### src/rtl/shift_engine_mm.sv
// Memory-mapped iterative shift/rotate engine: OPERAND and CTRL are written over the bus,
// the CTRL write starts a multi-cycle shift of STEP bits per clock, and RESULT/STATUS/irq report completion.
module shift_engine_mm #(
  parameter int WIDTH = 16,
  parameter int STEP  = 1
) (
  input  logic             clk,
  input  logic             reset,
  input  logic             cs,
  input  logic             we,
  input  logic [1:0]       reg_sel,
  input  logic [WIDTH-1:0] data_in,
  output logic [WIDTH-1:0] data_out,
  output logic             irq
);
  localparam int AW = $clog2(WIDTH) + 1;
  localparam int CW = AW + 4;
  localparam logic [AW-1:0] WMAX  = AW'(WIDTH);
  localparam logic [AW-1:0] SMAX  = AW'(STEP);
  localparam logic [1:0] R_CTRL = 2'd0, R_OPER = 2'd1, R_RES = 2'd2, R_STAT = 2'd3;

  typedef enum logic {IDLE, RUN} state_t;

  state_t            state_q, state_d;
  logic [CW-1:0]     ctrl_q, ctrl_d;
  logic [WIDTH-1:0]  op_q, op_d, res_q, res_d, work_q, work_d, shifted;
  logic [AW-1:0]     cnt_q, cnt_d, sh, rot_c, new_amt, eff_amt;
  logic              done_q, done_d, err_q, err_d, irq_q;
  logic              wr, busy;
  logic [1:0]        mode, new_mode;
  logic              dir;

  assign wr       = cs & we;
  assign busy     = (state_q == RUN);
  assign mode     = ctrl_q[1:0];
  assign dir      = ctrl_q[2];
  assign new_mode = data_in[1:0];
  assign new_amt  = data_in[CW-1:4];

  // Rotate wraps the amount; the other modes saturate at WIDTH (everything shifted out).
  always_comb begin
    if (new_mode == 2'b10) eff_amt = {1'b0, new_amt[AW-2:0]};
    else if (new_amt > WMAX) eff_amt = WMAX;
    else eff_amt = new_amt;
  end

  assign sh    = (cnt_q < SMAX) ? cnt_q : SMAX;
  assign rot_c = WMAX - sh;

  always_comb begin
    shifted = work_q;
    if (mode == 2'b10) begin
      // sh == 0 makes the complementary shift equal WIDTH, which yields 0 and leaves work intact
      shifted = dir ? ((work_q >> sh) | (work_q << rot_c))
                    : ((work_q << sh) | (work_q >> rot_c));
    end else if (dir) begin
      if (mode == 2'b01) shifted = WIDTH'($signed(work_q) >>> sh);
      else               shifted = work_q >> sh;
    end else begin
      shifted = work_q << sh;
    end
  end

  always_comb begin
    state_d = state_q;
    ctrl_d  = ctrl_q;
    op_d    = op_q;
    res_d   = res_q;
    work_d  = work_q;
    cnt_d   = cnt_q;
    done_d  = done_q;
    err_d   = err_q;
    if (wr && reg_sel == R_STAT) begin
      done_d = 1'b0;
      err_d  = 1'b0;
    end
    case (state_q)
      IDLE: begin
        if (wr && reg_sel == R_CTRL) begin
          ctrl_d  = data_in[CW-1:0];
          work_d  = op_q;
          cnt_d   = eff_amt;
          done_d  = 1'b0;
          err_d   = 1'b0;
          state_d = RUN;
        end else if (wr && reg_sel == R_OPER) begin
          op_d = data_in;
        end
      end
      RUN: begin
        if (wr && (reg_sel == R_CTRL || reg_sel == R_OPER)) err_d = 1'b1;
        work_d = shifted;
        cnt_d  = cnt_q - sh;
        // Completion is assigned after the STATUS clear so it wins a same-cycle clear.
        if (cnt_q == sh) begin
          res_d   = shifted;
          done_d  = 1'b1;
          state_d = IDLE;
        end
      end
      default: state_d = IDLE;
    endcase
  end

  always_ff @(posedge clk or negedge reset) begin
    if (!reset) begin
      state_q <= IDLE;
      ctrl_q  <= '0;
      op_q    <= '0;
      res_q   <= '0;
      work_q  <= '0;
      cnt_q   <= '0;
      done_q  <= 1'b0;
      err_q   <= 1'b0;
      irq_q   <= 1'b0;
    end else begin
      state_q <= state_d;
      ctrl_q  <= ctrl_d;
      op_q    <= op_d;
      res_q   <= res_d;
      work_q  <= work_d;
      cnt_q   <= cnt_d;
      done_q  <= done_d;
      err_q   <= err_d;
      irq_q   <= done_q & ctrl_q[3];
    end
  end

  assign irq = irq_q;

  always_comb begin
    data_out = '0;
    if (cs) begin
      case (reg_sel)
        R_CTRL:  data_out = WIDTH'(ctrl_q);
        R_OPER:  data_out = op_q;
        R_RES:   data_out = res_q;
        default: data_out = {{(WIDTH-3){1'b0}}, err_q, done_q, busy};
      endcase
    end
  end
endmodule

### config.mk
export PLATFORM = ihp-sg13g2
export DESIGN_NAME = shift_engine_mm
export DESIGN_NICKNAME = d
export VERILOG_FILES = /design/src/rtl/shift_engine_mm.sv
export SDC_FILE = /design/constraint.sdc
export NUM_CORES = 1
export LEC_CHECK = 0
export BUFFER_PORTS_ARGS = -buffer_cell sg13g2_buf_4
export CAP_MARGIN = 25
export CORE_MARGIN = 25
export CORE_UTILIZATION = 58
export DETAILED_ROUTE_END_ITERATION = 7
export PLACE_DENSITY = 0.81
export SYNTH_ARGS = -nofsm -noshare
export SYNTH_HDL_FRONTEND = slang
export SYNTH_SLANG_ARGS = --single-unit
### constraint.sdc
create_clock -name clk -period 1.2 [get_ports clk]
set_input_delay 0.06 -clock clk [delete_from_list [all_inputs] [get_ports clk]]
set_output_delay 0.06 -clock clk [all_outputs]
set_load 0.01 [all_outputs]
### Word level (Yosys, flattened, before mapping)

Cells that the tools add are included.

| word-level totals | value |
|---|---|
| register bits after elaboration | 66 |
| latch bits | 0 |
| bits in writable memories | 0 |
| ROM bits | 0 |
| input port bits | 22 |
| output and inout bits | 17 |
| word-level logic and storage cells | 65 |
| memories kept | 0 |

| cells by class | value |
|---|---|
| $add $sub $neg | 2 |
| $mul | 0 |
| div/mod/pow operators | 0 |
| $lt $le $gt $ge | 2 |
| equal/unequal tests | 8 |
| shift-type cells | 5 |
| multiplexer cells | 24 |
| bitwise gates (word level) | 6 |
| reduce and logical (&&, ||, !) cells | 9 |

Operator list:

| operator | number |
|---|---|
| $mux W16 | 6 |
| $pmux W16 S3 | 1 |
| $or A16 B16 Y16 | 2 |
| $pmux W16 S2 | 1 |
| $shl A16 B5 Y16 | 2 |
| $shr A16 B5 Y16 | 2 |
| $mux W5 | 4 |
| $sshr A16 B5 Y16 | 1 |
| $pmux W5 S2 | 1 |
| $eq A2 B2 Y1 const B | 4 |
| $mux W1 | 8 |
| $pmux W1 S2 | 3 |
| $eq A5 B5 Y1 | 1 |
| $gt A5 B5 Y1 const B | 1 |
| $lt A5 B1 Y1 const B | 1 |
| $sub A5 B5 Y5 | 1 |
| $sub A5 B5 Y5 const A | 1 |
| $eq A2 B1 Y1 const B | 2 |
| $logic_and A1 B1 Y1 | 4 |
| $reduce_and A2 Y1 | 2 |
| $reduce_and A3 Y1 | 1 |
| $and A1 B1 Y1 | 2 |
| $logic_not A2 Y1 | 1 |
| $ne A2 B2 Y1 const B | 1 |
| other kinds (2) | 3 |

### Depth between registers and ports, before layout

Gate-level depths: netlist of run 1.

| depth | value |
|---|---|
| depth after elaboration | 8 |
| gate-level depth with buffers | 7 |
| depth with buffers taken out | 4 |

### Worst setup path after synthesis of run 1

OpenSTA, ideal clock, no wires.

| timing path | value |
|---|---|
| path type | register to register |
| from | register cnt_q[2] |
| to | register work_q[10] |
| arrival | 819 ps |
| data required time | 1074 ps |
| setup slack | 254 ps |
| stages on the path, launching flop included | 6 |
| buffers on the path | 1 |
| path through | dfrbpq_1 nor3_2 nand2_2 buf_4 o21ai_1 o21ai_1 |

| between the ends | value |
|---|---|
| cells in the longest elaborated chain, start to end | 8 |
| elaborated cells between the ends (all ways) | 15 |
| those cells by class | 1 x add/sub; 1 x order compare; 5 x shift; 6 x mux; 2 x bitwise |

Ends and longest elaborated chain:

| what | RTL line | text |
|---|---|---|
| from (decl) | 27 | `logic [AW-1:0] cnt_q, cnt_d, sh, rot_c, new_amt, eff_amt;` |
| from (signal assigned) | 122 | `cnt_q <= cnt_d;` |
| $lt A5 B1 Y1 | 47 | `assign sh = (cnt_q < SMAX) ? cnt_q : SMAX;` |
| $mux W5 * | 47 |  |
| $sub A5 B5 Y5 | 48 | `assign rot_c = WMAX - sh;` |
| $shr A16 B5 Y16 / $shl A16 B5 Y16 (equally long branches) | 55, 54 |  |
| $or A16 B16 Y16, on equally long branches | 55, 54 |  |
| $mux W16 | 54 | `shifted = dir ? ((work_q >> sh) \| (work_q << rot_c))` |
| $mux W16 * | 52 | `if (mode == 2'b10) begin` |
| $pmux W16 S2 * | 77 | `case (state_q)` |
| to (signal assigned) | 121 | `work_q <= work_d;` |
| to (decl) | 26 | `logic [WIDTH-1:0] op_q, op_d, res_q, res_d, work_q, work_d, shifted;` |

Every way passes the cells marked *; elsewhere a longest branch is shown, timed or not.
A chain may end at the register's enable or synchronous reset.

### Worst setup path after layout of run 1

| timing path | value |
|---|---|
| from | register state_q (netlist: busy) |
| to | register work_q[13] |

| between the ends | value |
|---|---|
| cells in the longest elaborated chain, start to end | 2 |
| elaborated cells between the ends (all ways) | 3 |
| those cells by class | 1 x eq/ne; 1 x mux; 1 x bitwise |

Ends and longest elaborated chain:

| what | RTL line | text |
|---|---|---|
| from (decl) | 24 | `state_t state_q, state_d;` |
| from (signal assigned) | 117 | `state_q <= state_d;` |
| $not A1 Y1 (no source line) | n/a |  |
| $pmux W16 S2 / $ne A2 B2 Y1 (equally long branches) | n/a |  |

Parallel ways exist; a longest one is shown, timed or not.

==> results.cfg, run 1 <==
[synthesis]
syn_avg_cell_area_um2 = 18.9
synth_warnings = 1
synth.largest_area_cell = dfrbpq_1
yosysSeqAreaShare = 0.522
yosysMostFrequentCell = dfrbpq_1
synthCells = 327
yosys_most_used_dff = dfrbpq_1
synth_top_area_share = 0.522
netlist_top_cells_count = 66 x dfrbpq_1, 56 x o21ai_1, 45 x mux2_1
synthesis.area_um2 = 6190
ys_types = 29
synth_area_leaders = dfrbpq_1 52%, mux2_1 13%, o21ai_1 8.2%, a22oi_1 5.4%, a21o_1 3.1%
synth_nets = 349
ys_ff_latch = 66

[place]
io_buffer_count = 38
place_congestion = 0.486
dp_hpwl_mm = 9.72

[cells_and_area]
fin_nets = 455
diodes = 0
final_util = 0.768
drive_above_1_share = 0.171
area_growth_syn_to_layout_pct = 25.2
fillers = 410

[run]
max-cap-violations = 0

[sta]
timing.final.crit_share = 0.935
drv_fanout = 1
worst_pin_slew_ns = 0.413
min_period_ns = 1.12
drv_slew = 0
finalHoldViolations = 0
rsz0062_at_grt = false
setup_violations = 0
fin_tns_setup_ns = 0
slew_headroom = 0.835
finalClockSkew_ns = 0.00591
fmax_mhz = 891

[route]
viasPerCell = 6.71
drc = 0
drt_pre_antenna_iters = 4
wl_mm = 13.1
wl_per_cell_um = 29.5
drtIter0Drc = 218
final_antenna_net_count = 0
via_count = 2988

[setup_path]
path_buf_inv = 1
slowest_stage = a21oi_1
crit_chain = a21oi_1, buf_4, a22oi_1, o21ai_1
end_kind = register
slowest_delay_ns = 0.36
path_max_fanout = 8
cp.required_ns = 1.39
crit_type = register to register
cp.arrival_ns = 1.31
critPathLaunchType = register
cp_top_family = compound AO/OA/AOI/OAI gates

[floorplanning]
die_h_um = 153
num_io_pins = 39
start_util = 0.614
dieArea_um2 = 23500
rows = 26
dieWidth_um = 153
nWellTaps = 0
core_um2 = 10100

[clocking]
ctsHtreeMaxLevel = 4
cts_buffers = 17
cts_resized = 0
clk_path_buf_depth = 2
cts_sinks = 66
path_clk_slew_ns = 0.03
cts_tree = built
insertion_delay_ns = 0.33
cts_root_buffer = buf_4

[global_route]
grt_pass1_vias = 3050
grt_util_all_layers = 0.0774
grt_max_degree = 17
antenna_found_initial = 0
grt_pass1_wl_mm = 20.5
overflow = 0

[status]
status = finished, violations left
violations = fanout limit

[pwr]
leakagePower_nw = 210
pwr-share-seq = 0.521
power_frac_comb = 0.299
pwr_density_cell_nw_per_um2 = 1220
p_sw_w = 0.00259
clkPwrFrac = 0.180
p_int_w = 0.00684
sw_frac_of_total = 0.274
peakVddDrop_uv = 14100

[worst_hold_path]
min_path_type = primary input to register
[repair_timing]
item,4_1_cts,5_1_grt
endpoints found under the hold margin,33,0
setup endpoints to repair,0,15
setup buffers,0,4
hold buffers,17,0
[worst paths after layout]
check | from | to | slack [ns] | cells past startpoint
setup / recovery | busy | work_q[13] | 0.08 | 4
min in group asynchronous | reset | op_q[12] | 0.30 | 2
max in group asynchronous | reset | work_q[0] | 0.44 | 4
setup reg to reg | busy | work_q[13] | 0.08 | 4
hold reg to reg | res_q[8] | res_q[8] | 0.28 | 2
hold / removal | reg_sel[0] | done_q | 0.05 | 4
[cell type report]
type	instances	area [um2]	area share
sequential	66	3230	0.417
multi-input combinational	232	2710	0.349
timing repair buffer	110	1310	0.169
clock buffer	17	392	0.0505
clock inverter	14	76.2	0.00983
inverter	6	34.5	0.00445
[per-stage QoR]
step | cell area, um2 | total power, W | hold slack (ns) | setup WS [ns] | instances
2_1_floorplan | 6190 | 0.00665 | 0.156 | 0.254 | 327
4_1_cts | 7710 | 0.00935 | 0.0377 | 0.0736 | 441
3_5_place_dp | 6970 | 0.00760 | 0.240 | 0.0756 | 393
6_report | 7750 | 0.00943 | 0.0489 | 0.0777 | 445
3_3_place_gp | 6970 | 0.00747 | 0.227 | 0.0992 | 393
5_1_grt | 7750 | 0.00989 | 0.0312 | 0.00668 | 445
[per-layer routing]
| metal | vias to the layer above | wire length, um | global-route usage |
|---|---|---|---|
| Metal1 | 1471 | - | - |
| Metal2 | 1411 | 6840 | 0.199 |
| Metal3 | 106 | 5570 | 0.116 |
| Metal4 | 0 | 702 | 0.00499 |
| Metal5 | - | 0 | 0 |
[cell families (layout without fill, tap and decap cells)]
logic type,after synthesis,after routing,share of synthesized area
multiplexers,48,48,0.150
AO/OA/AOI/OAI,107,107,0.175
AND/OR/NAND/NOR,77,77,0.111
flip-flops,66,66,0.522
buffers and inverters,29,147,0.0410
[tightest hold or removal path, cell delays in order]
cell and delay, ns:
buf_4 0.07, a21oi_1 0.08, o21ai_1 0.07, nand2_1 0.04
[sequential cells by signal, summed over array words and instances, names as in the netlist]
| name | cells |
|---|---|
| op_q | 16 |
| res_q | 16 |
| work_q | 16 |
| ctrl_q | 9 |
| cnt_q | 5 |
| busy | 1 |
| done_q | 1 |
| err_q | 1 |
| irq | 1 |
[power by group through the flow]
stage	clock network (W)	registers (W)	logic, W
floorplan	0	0.00472	0.00193
global placement	0	0.00490	0.00256
detailed placement	0	0.00493	0.00267
CTS	0.00171	0.00490	0.00273
global route	0.00182	0.00500	0.00307
finish	0.00170	0.00491	0.00282
[layout by cell type (no fill, tap or decap), types with 2 or more instances in the layout]
| master | instances |
|---|---|
| o21ai_1 | 56 |
| nor2b_1 | 19 |
| and2_1 | 9 |
| nand2_2 | 2 |
| nor4_1 | 2 |
| mux2_1 | 45 |
| dlygate4sd3_1 | 17 |
| inv_1 | 19 |
| buf_1 | 40 |
| buf_8 | 18 |
| dfrbpq_1 | 66 |
| buf_2 | 8 |
| a22oi_1 | 31 |
| nand2_1 | 22 |
| a21oi_1 | 4 |
| nor2_1 | 7 |
| nor3_1 | 2 |
| nand3_1 | 7 |
| buf_4 | 44 |
| a21o_1 | 15 |
| mux4_1 | 3 |
(Power assumes the default switching activity.)
==> inputs of run 2 (changes only) <==
Settings changed: ABC_AREA set to 1.
==> results.cfg, run 2 <==
[sta]
setup_violations = 0
min_period_ns = 1.14
rsz0062_at_grt = true
finalClockSkew_ns = 0.00546
fmax_mhz = 878
fin_tns_setup_ns = 0
worst_pin_slew_ns = 0.297
drv_slew = 0
timing.final.crit_share = 0.949
slew_headroom = 0.881
finalHoldViolations = 0
fin_ws_ns = 0.0611
drv_fanout = 1

[synthesis]
synth_nets = 436
ys_types = 24
yosys_most_used_dff = dfrbpq_1
synth_area_leaders = dfrbpq_1 52%, nand2_1 16%, nand3_1 7.8%, a22oi_1 6.1%, o21ai_1 3.3%
synthesis.area_um2 = 6250
syn_avg_cell_area_um2 = 15.1
netlist_top_cells_count = 137 x nand2_1, 66 x dfrbpq_1, 54 x nand3_1
muxShareOfSynthArea = 0.0203
synth.largest_area_cell = dfrbpq_1
synth_warnings = 1
synth_top_area_share = 0.518
yosysSeqAreaShare = 0.518
synth_comb_area_leader = simple AND/OR/NAND/NOR gates
synth_xor_xnor_area_share = 0
ys_ff_latch = 66
yosysMostFrequentCell = nand2_1
synth-simple-area-share = 0.271
synth_compound_area_frac = 0.119
synthCells = 414

[global_route]
grt_pass1_wl_mm = 21.0
grt_pass1_vias = 3197
overflow = 0
grt_max_degree = 17
grt_util_all_layers = 0.0786
antenna_found_initial = 0

[place]
place_congestion = 0.505
dp_hpwl_mm = 10.0
postPlaceCellArea_um2 = 6890
io_buffer_count = 38
dp_slack_ns = 0.00405
place_inst = 476

[setup_path]
end_kind = register
cp.required_ns = 1.42
rr_startpoint = cnt_q[1]
path_buf_inv = 2
crit_chain = nor2_2, nand3_1, buf_2, buf_2, nand3_1, nand3_1, nand2_1, nand2_1
path_max_fanout = 7
slowest_delay_ns = 0.23
crit_type = register to register
cpMostUsedCell = nand3_1
cp.arrival_ns = 1.36
cp_top_family = simple AND/OR/NAND/NOR gates
critPathLaunch = cnt_q[1]
critPathLaunchType = register
slowest_stage = dfrbpq_1

[route]
viasPerCell = 6.36
final_antenna_net_count = 0
wl_per_cell_um = 25.6
wl_mm = 13.7
drt_pre_antenna_iters = 4
drtIter0Drc = 246
via_count = 3407
drc = 0

[cells_and_area]
reg_top3 = op_q: 16 flops, res_q: 16 flops, work_q: 16 flops
instances_no_fill = 536
final_common_cell = nand2_1
fin_nets = 546
final_cell_mix = 136 x nand2_1, 64 x dfrbpq_1, 54 x nand3_1, 42 x buf_1, 41 x buf_4
drive_above_1_share = 0.157
final_area_um2 = 7780
diodes = 0
area_growth_syn_to_layout_pct = 24.6
final_util = 0.739

[pwr]
sw_frac_of_total = 0.280
p_sw_w = 0.00241
pwr_density_cell_nw_per_um2 = 1110
p_int_w = 0.00621
power_frac_comb = 0.253
clkPwrFrac = 0.197
peakVddDrop_uv = 18100
pwr-share-seq = 0.550
leakagePower_nw = 226

[floorplanning]
die_h_um = 154
num_io_pins = 39
rows = 27
core_um2 = 10500
nWellTaps = 0
dieWidth_um = 154
start_util = 0.593
dieArea_um2 = 23600

[worst_hold_path]
hold_path.startpoint = cs
min_path_type = primary input to register

[clocking]
clk_path_buf_depth = 2
cts_tree = built
ctsHtreeMaxLevel = 4
path_clk_slew_ns = 0.03
cts_root_buffer = buf_4
cts_sinks = 66
insertion_delay_ns = 0.34
cts_buffers = 17

[status]
violations = fanout limit
status = finished, violations left

[run]
max-cap-violations = 0
==> run 2: changes by cell type in the layout (fill, tap and decap cells not counted), moves of 18 or more <==
cell	before	now
nor2b_1	19	1
nand3_1	7	54
mux2_1	45	7
o21ai_1	56	23
nand2_1	22	136
inv_1	19	39
==> run 2: worst paths after layout <==
| kind | end | slack [ns] | cells past startpoint |
|---|---|---|---|
| worst min-delay path | err_q | 0.05 | 5 |
| worst max register to register | work_q[3] | 0.06 | 8 |
| worst min register to register | res_q[5] | 0.30 | 2 |
| max in group asynchronous | op_q[7] | 0.47 | 4 |
| worst max-delay path | work_q[3] | 0.06 | 8 |
| min in group asynchronous | ctrl_q[6] | 0.30 | 2 |
==> run 2: kinds of logic (layout without fill, tap and decap cells) <==
group / Yosys count / after routing
multiplexers: 7 / 7
AND/OR/NAND/NOR: 215 / 215
flip-flops: 66 / 66
AO/OA/AOI/OAI: 74 / 74
buffers and inverters: 52 / 174
==> run 2: timing repair <==
| item | CTS | global route |
|---|---|---|
| resized for setup | 4 | 8 |
| endpoints found under the hold margin | 33 | 0 |
| pin swaps | 0 | 5 |
| hold buffers | 18 | 0 |
| setup endpoints to repair | 2 | 30 |
| setup buffers | 0 | 11 |
==> run 2: power groups by stage <==
stage	clock, W	combinational, W	sequential, W
floorplan	0	0.00144	0.00455
global placement	0	0.00183	0.00474
detailed placement	0	0.00192	0.00475
CTS	0.00172	0.00197	0.00473
global route	0.00183	0.00240	0.00482
finish	0.00170	0.00218	0.00474
==> run 2: layer usage <==
layer / wire, um / part of all wire / global-route usage
Metal2: 6810 / 0.50 / 0.201
Metal3: 5930 / 0.43 / 0.120
Metal4: 981 / 0.071 / 0.00346
Metal5: 21 / 0.0015 / 0
==> run 2: metrics by stage <==
step | total power [W] | hold WS, ns
after floorplan | 0.00598 | 0.141
after global placement | 0.00657 | 0.253
after detailed placement | 0.00667 | 0.251
after CTS | 0.00843 | 0.0290
after global routing | 0.00905 | 0.0503
final | 0.00862 | 0.0486
==> run 2: area by class of cell <==
type	count	area (um2)
clock buffer	17	392
clock inverter	14	76.2
fill	491	2750
inverter	28	165
multi-input combinational	296	2570
sequential	66	3240
timing repair buffer	115	1340
==> run 2: worst register-to-register path: cells and delay by family, from the launching register on <==
| family | cells | stage delay, ns |
|---|---|---|
| buffers and inverters | 2 | 0.25 |
| flip-flops | 1 | 0.23 |
| AND/OR/NAND/NOR | 6 | 0.54 |
